[src/rtl/priority_range_decoder_if.sv]
// priority_range_decoder_if: pair stream in, decoded range out
// master drives data_left_i/data_right_i/data_val_i and observes the results;
// slave (the decoder) returns left_idx_o/right_idx_o/mask_o/span_o/zero_o/err_o/data_val_o.
interface priority_range_decoder_if #(parameter int WIDTH = 5);
    localparam int IDX_W = $clog2(WIDTH);
    localparam int CNT_W = $clog2(WIDTH + 1);
    logic [WIDTH-1:0] data_left_i;
    logic [WIDTH-1:0] data_right_i;
    logic             data_val_i;
    logic [IDX_W-1:0] left_idx_o;
    logic [IDX_W-1:0] right_idx_o;
    logic [WIDTH-1:0] mask_o;
    logic [CNT_W-1:0] span_o;
    logic             zero_o;
    logic             err_o;
    logic             data_val_o;
    modport master (
        output data_left_i, data_right_i, data_val_i,
        input  left_idx_o, right_idx_o, mask_o, span_o, zero_o, err_o, data_val_o
    );
    modport slave (
        input  data_left_i, data_right_i, data_val_i,
        output left_idx_o, right_idx_o, mask_o, span_o, zero_o, err_o, data_val_o
    );
endinterface

[src/rtl/priority_range_decoder.sv]
// priority_range_decoder: decodes one-hot left/right pairs into indices, fill mask and span
// clk_i, rst_ni (async active-low) plain; bus (slave) carries the input pair stream
// and the registered results, valid two cycles after data_val_i.
module priority_range_decoder #(
    parameter int WIDTH = 5
) (
    input logic                     clk_i,
    input logic                     rst_ni,
    priority_range_decoder_if.slave bus
);
    localparam int IDX_W = $clog2(WIDTH);
    localparam int CNT_W = $clog2(WIDTH + 1);

    // Index bit b is the OR of every input bit whose position has bit b set.
    function automatic logic [IDX_W-1:0] enc(input logic [WIDTH-1:0] w);
        logic [IDX_W-1:0] r;
        r = '0;
        for (int i = 0; i < WIDTH; i++) r |= w[i] ? IDX_W'(i) : '0;
        return r;
    endfunction

    function automatic logic onehot(input logic [WIDTH-1:0] w);
        return (|w) && ((w & (w - WIDTH'(1))) == '0);
    endfunction

    logic             v1_q;
    logic [IDX_W-1:0] lidx1_q, ridx1_q;
    logic             lone1_q, rone1_q, lzero1_q, rzero1_q;

    always_ff @(posedge clk_i or negedge rst_ni) begin
        if (!rst_ni) begin
            v1_q     <= 1'b0;
            lidx1_q  <= '0;
            ridx1_q  <= '0;
            lone1_q  <= 1'b0;
            rone1_q  <= 1'b0;
            lzero1_q <= 1'b0;
            rzero1_q <= 1'b0;
        end else begin
            v1_q <= bus.data_val_i;
            if (bus.data_val_i) begin
                lidx1_q  <= enc(bus.data_left_i);
                ridx1_q  <= enc(bus.data_right_i);
                lone1_q  <= onehot(bus.data_left_i);
                rone1_q  <= onehot(bus.data_right_i);
                lzero1_q <= ~|bus.data_left_i;
                rzero1_q <= ~|bus.data_right_i;
            end
        end
    end

    logic             ok;
    logic             val_q;
    logic [IDX_W-1:0] lidx_d, lidx_q, ridx_d, ridx_q;
    logic [WIDTH-1:0] mask_d, mask_q;
    logic [CNT_W-1:0] span_d, span_q;
    logic             zero_d, zero_q, err_d, err_q;

    always_comb begin
        ok     = lone1_q & rone1_q & (lidx1_q >= ridx1_q);
        zero_d = lzero1_q & rzero1_q;
        err_d  = ~ok & ~zero_d;
        lidx_d = ok ? lidx1_q : '0;
        ridx_d = ok ? ridx1_q : '0;
        span_d = ok ? CNT_W'(lidx1_q) - CNT_W'(ridx1_q) + CNT_W'(1) : '0;
        mask_d = '0;
        for (int i = 0; i < WIDTH; i++)
            mask_d[i] = ok && (i >= int'(ridx1_q)) && (i <= int'(lidx1_q));
    end

    always_ff @(posedge clk_i or negedge rst_ni) begin
        if (!rst_ni) begin
            val_q  <= 1'b0;
            lidx_q <= '0;
            ridx_q <= '0;
            mask_q <= '0;
            span_q <= '0;
            zero_q <= 1'b0;
            err_q  <= 1'b0;
        end else begin
            val_q <= v1_q;
            if (v1_q) begin
                lidx_q <= lidx_d;
                ridx_q <= ridx_d;
                mask_q <= mask_d;
                span_q <= span_d;
                zero_q <= zero_d;
                err_q  <= err_d;
            end
        end
    end

    assign bus.data_val_o  = val_q;
    assign bus.left_idx_o  = lidx_q;
    assign bus.right_idx_o = ridx_q;
    assign bus.mask_o      = mask_q;
    assign bus.span_o      = span_q;
    assign bus.zero_o      = zero_q;
    assign bus.err_o       = err_q;
endmodule
[src/flat_wrapper.sv]
// flat-port wrapper written by rule: the top's interface ports become plain ports
module priority_range_decoder_flat 
#(
    parameter int WIDTH = 5
)
  (clk_i, rst_ni, bus_data_left_i, bus_data_right_i, bus_data_val_i, bus_left_idx_o, bus_right_idx_o, bus_mask_o, bus_span_o, bus_zero_o, bus_err_o, bus_data_val_o);
  priority_range_decoder_if #(.WIDTH(WIDTH)) bus_i ();
  input logic clk_i;
  input logic rst_ni;
  input wire logic [$bits(bus_i.data_left_i)-1:0] bus_data_left_i;
  input wire logic [$bits(bus_i.data_right_i)-1:0] bus_data_right_i;
  input wire logic [$bits(bus_i.data_val_i)-1:0] bus_data_val_i;
  output wire logic [$bits(bus_i.left_idx_o)-1:0] bus_left_idx_o;
  output wire logic [$bits(bus_i.right_idx_o)-1:0] bus_right_idx_o;
  output wire logic [$bits(bus_i.mask_o)-1:0] bus_mask_o;
  output wire logic [$bits(bus_i.span_o)-1:0] bus_span_o;
  output wire logic [$bits(bus_i.zero_o)-1:0] bus_zero_o;
  output wire logic [$bits(bus_i.err_o)-1:0] bus_err_o;
  output wire logic [$bits(bus_i.data_val_o)-1:0] bus_data_val_o;
  assign bus_i.data_left_i = bus_data_left_i;
  assign bus_i.data_right_i = bus_data_right_i;
  assign bus_i.data_val_i = bus_data_val_i;
  assign bus_left_idx_o = bus_i.left_idx_o;
  assign bus_right_idx_o = bus_i.right_idx_o;
  assign bus_mask_o = bus_i.mask_o;
  assign bus_span_o = bus_i.span_o;
  assign bus_zero_o = bus_i.zero_o;
  assign bus_err_o = bus_i.err_o;
  assign bus_data_val_o = bus_i.data_val_o;
  priority_range_decoder #(.WIDTH(WIDTH)) u_core (.clk_i(clk_i), .rst_ni(rst_ni), .bus(bus_i));
endmodule
[config.mk]
export PLATFORM = ihp-sg13g2
export DESIGN_NAME = priority_range_decoder_flat
export DESIGN_NICKNAME = d
export VERILOG_FILES = /design/src/rtl/priority_range_decoder_if.sv /design/src/rtl/priority_range_decoder.sv /design/src/flat_wrapper.sv
export SDC_FILE = /design/constraint.sdc
export NUM_CORES = 1
export LEC_CHECK = 0
export ABC_AREA = 1
export BUFFER_PORTS_ARGS = -buffer_cell sg13g2_buf_2
export CORE_MARGIN = 20
export CORE_UTILIZATION = 50
export DETAILED_ROUTE_END_ITERATION = 8
export PLACE_DENSITY = 0.76
export SETUP_SLACK_MARGIN = 0.5
export SYNTH_ARGS = -nofsm -noshare
export SYNTH_HDL_FRONTEND = slang
export SYNTH_SLANG_ARGS = --single-unit
[constraint.sdc]
create_clock -name clk_i -period 1.1 [get_ports clk_i]
set_clock_uncertainty 0.15 [all_clocks]
set_input_delay 0.11 -clock clk_i [delete_from_list [all_inputs] [get_ports clk_i]]
set_output_delay 0.11 -clock clk_i [all_outputs]
set_load 0.02 [all_outputs]
After elaboration in Yosys (flattened, before gate mapping) --
Index checks and enable logic that the tools add are counted.
Operators by class: add/sub/neg operators 4, magnitude comparators 10, mux-type cells 11, bitwise operators 14, reductions and logical operators 17
Operators by type and width (number):
- $or A3 B3 Y3 | 6
- $mux W3 | 5
- $logic_and A1 B1 Y1 | 11
- $and A5 B5 Y5 | 2
- $logic_not A5 Y1 | 2
- $reduce_or A5 Y1 | 2
- $sub A5 B1 Y5 const B | 2
- $mux W2 | 4
- $ge A1 B3 Y1 const A | 2
- $ge A2 B3 Y1 const A | 2
- $le A2 B3 Y1 const A | 2
- $and A1 B1 Y1 | 4
- $add A3 B1 Y3 const B | 1
- $ge A3 B3 Y1 | 1
- $ge A3 B3 Y1 const A | 1
- $le A1 B3 Y1 const A | 1
- $le A3 B3 Y1 const A | 1
- $sub A3 B3 Y3 | 1
- $logic_not A1 Y1 | 2
- $mux W1 | 2
- $not A1 Y1 | 2
Word-level totals: register bits 28, input bits 13, output and inout port bits 17, logic and storage cells 70

Depth between registers and ports, before layout --
word-level depth 4, mapped depth 8

Worst setup path after synthesis --
OpenSTA, ideal clock, no wires.
kind register -> register, from register u_core.lidx1_q[2], to register u_core.lidx_q[0], in the netlist u_core.bus.left_idx_o[0], library setup time 0.127 ns, data arrival time 0.725 ns, setup slack 0.098 ns, cell stages (with the launch flop) 7, path through dfrbpq_1 > inv_4 > nand2_2 > nand3_1 > nor3_2 > inv_4 > o21ai_1
On the way: word-level cells in the longest chain between the ends 3
RTL lines:
- from (decl) | line priority_range_decoder.sv:27 | logic [IDX_W-1:0] lidx1_q, ridx1_q;
- from (signal assigned) | line priority_range_decoder.sv:42 | lidx1_q <= enc(bus.data_left_i);
- $ge A3 B3 Y1 | line priority_range_decoder.sv:60 | ok = lone1_q & rone1_q & (lidx1_q >= ridx1_q);
- $and A1 B1 Y1 | line priority_range_decoder.sv:60
- $mux W3 | line priority_range_decoder.sv:63 | lidx_d = ok ? lidx1_q : '0;
- to (signal assigned) | line priority_range_decoder.sv:83 | lidx_q <= lidx_d;
- to (decl) | line priority_range_decoder.sv:54 | logic [IDX_W-1:0] lidx_d, lidx_q, ridx_d, ridx_q;
No other way between the ends. A chain may end at the register's enable or synchronous reset.

Worst setup path after layout --
from register u_core.lidx1_q[2], to register u_core.mask_q[4], in the netlist u_core.bus.mask_o[4]
On the way: word-level cells in the longest chain between the ends 4
RTL lines:
- $ge A3 B3 Y1 | line priority_range_decoder.sv:60
- $and A1 B1 Y1 | line priority_range_decoder.sv:60
- $logic_and A1 B1 Y1 | line priority_range_decoder.sv:68 | mask_d[i] = ok && (i >= int'(ridx1_q)) && (i <= int'(lidx1_q));
- $logic_and A1 B1 Y1 * | line priority_range_decoder.sv:68
- to (signal assigned) | line priority_range_decoder.sv:85 | mask_q <= mask_d;
- to (decl) | line priority_range_decoder.sv:55 | logic [WIDTH-1:0] mask_d, mask_q;
Every way passes the cells marked *; elsewhere a longest branch is shown, timed or not.

==> results.ini <==
[status]
status=complete, but fails checks
violations=hold timing, setup timing

[critical_path]
crit_slowest_cell=dfrbpq_2
cpPeakStageDelay_ns=0.25
required_ns=1.04
path_cells=inv_4 -> nand2_2 -> nand3_1 -> nor3_2 -> buf_1 -> nand3_1 -> nand2_1
worstPathMaxFanout=4
cpMostUsedCell=nand3_1
critPathKind=reg -> reg
worst_setup_path_end_kind=register
cpLargestDelayFamily=simple AND/OR/NAND/NOR gates
critPathLaunchType=register
arrival_ns=1.08
worst-path-buf-inv=2

[global_routing]
grt_pass1_wl_mm=8.54
grtUsageTotal_pct=6.41
grt-ovfl-total=0
antenna_found_initial=0
grt_pass1_vias=1318
grt_max_degree=9

[clock_tree]
cts_buffers=5
cts-htree-levels=2
clkSlewWorstSetupHoldPaths_ns=0.08
max-clock-path-buffers=2
clk_latency_ns=0.20
tritoncts=done
cts_sinks=28
cts-root-buf=buf_2

[synth]
synth_comb_area_leader=simple AND/OR/NAND/NOR gates
synth_area_per_cell_sq_um=15.5
syn_nets=167
synthXorXnorAreaFrac_pct=1.82
netlist_area_sq_um=2390
synthCells=154
synth.yosys.seq_area_share_pct=57.4
synth_seq_cells=28
synthDistinctLibCells=16
synth_compound_area_share_pct=11.4
yosys_warnings=1
muxShareOfSynthArea_pct=0
synthSimpleGateAreaFrac_pct=23.0

[place]
hpwl_mm=3.61
io_buffers=29
gp_congestion=0.543

[floorplanning]
core_sq_um=4410
tap_cells=0
dieArea_sq_um=11900
ios=30
die_x_um=109
row_count=17
initial_core_util_pct=54.2
die_h_um=109

[pwr]
p_leak_nw=83.1
ir_drop_uv=5060
powerDensity_nw_per_um2=553

[drt]
drc=0
vias_per_cell=5.65
drtPass1Iterations=4
routed_wl_mm=5.49
post_drt_wl_per_cell_um=23.1
drtIter0Drc=73
ant_nets=0
vias=1344

[timing]
tightestPinTransition_ns=0.216
period_needed_ns=1.14
finalSetupViolCount=4
whs_ns=-0.0899
hold_viol_final=11
maxSlewViolCount=0
min_period_over_period_pct=103
drv_fanout=0
slew_headroom_pct=91.4
fin_ws_ns=-0.0366
rsz0062_at_grt=yes
fmax_ghz=0.880

[final_layout]
syn2layout_area_growth_pct=53.4
final_nets=250
final_cell_mix=buf_1, nand2_1, dfrbpq_2
final_common_cell=buf_1
fin_util_pct=83.1
antenna_cells=0
drive_gt1_share_pct=43.3

[flow_run]
cap_violations=0

[worst_hold_path]
hp-class=in -> reg

==> power by group <==
part           internal [W]  switching (W)  total (W)
Combinational      0.000132       0.000140   0.000272
Sequential          0.00141      0.0000302    0.00144
Clock              0.000122       0.000198   0.000320
==> repair_timing <==
item	CTS	global route
endpoints found under the hold margin	13	11
gates resized for setup	61	17
setup buffers	32	7
setup endpoints to repair	43	43
pin swaps	11	10
==> through the flow <==
stage          power (W)  cell area [sq um]  setup TNS [ns]  setup slack, ns  cells
3_5_place_dp     0.00163               2760               0           0.0219    191
5_1_grt          0.00210               3670          -0.867           -0.116    238
4_1_cts          0.00201               3540        -0.00567         -0.00567    231
3_3_place_gp     0.00162               2760               0           0.0559    191
6_report         0.00203               3670         -0.0957          -0.0366    238
2_1_floorplan    0.00155               2450               0            0.146    154
==> state kept, by name (all words and copies together), names as in the netlist, 3 cells and up <==
register / flops
u_core.bus.left_idx_o: 3
u_core.bus.mask_o: 5
u_core.bus.span_o: 3
u_core.bus.right_idx_o: 3
u_core.lidx1_q: 3
u_core.ridx1_q: 3
==> synth_stat cells <==
cell | number | area share (%)
o21ai_1 | 19 | 7.2
nor3_2 | 1 | 0.68
nand2_2 | 1 | 0.46
nand2_1 | 37 | 11
nand3_1 | 11 | 4.2
dfrbpq_1 | 28 | 57
inv_1 | 16 | 3.6
nor3_1 | 2 | 0.76
buf_1 | 2 | 0.61
nand2b_1 | 1 | 0.38
nor2_2 | 1 | 0.46
inv_2 | 1 | 0.30
inv_4 | 4 | 1.8
nor2_1 | 16 | 4.9
xnor2_1 | 3 | 1.8
a21oi_1 | 11 | 4.2
==> logic make-up (layout without fill, tap and decap cells) <==
kind of cell | count (synthesis) | in the layout
DFF | 28 | 28
xor gates and xnor gates | 3 | 3
buffers and inverters | 23 | 107
AOI/OAI and AO/OA | 30 | 30
and+or+nand+nor | 70 | 70
==> worst paths after layout <==
check	start	depth (start not counted)	slack, ns	to
setup / recovery	u_core.lidx1_q[2]$_DFFE_PN0P_	7	-0.04	u_core.bus.mask_o[4]$_DFFE_PN0P_
hold / removal	bus_data_val_i	1	-0.09	u_core.v1_q$_DFF_PN0_
setup reg to reg	u_core.lidx1_q[2]$_DFFE_PN0P_	7	-0.04	u_core.bus.mask_o[4]$_DFFE_PN0P_
hold reg to reg	u_core.v1_q$_DFF_PN0_	1	0.16	u_core.bus.data_val_o$_DFF_PN0_
max in group asynchronous	rst_ni	2	0.52	u_core.bus.mask_o[1]$_DFFE_PN0P_
min in group asynchronous	rst_ni	1	-0.01	u_core.bus.mask_o[4]$_DFFE_PN0P_
==> layer usage <==
layer	GRT usage (%)	vias up	wire, um
Metal3	8.60	65	2010
Metal4	0	0	282
Metal1	-	682	-
Metal2	18.3	597	3190
Metal5	0	-	0
==> area by class of cell <==
| cell class | instances | area, sq um |
|---|---|---|
| multi-input combinational | 103 | 978 |
| inverter | 21 | 171 |
| fill | 170 | 746 |
| sequential | 28 | 1420 |
| clock buffer | 8 | 67.1 |
| timing repair buffer | 78 | 1030 |
(Power assumes the default switching activity.)
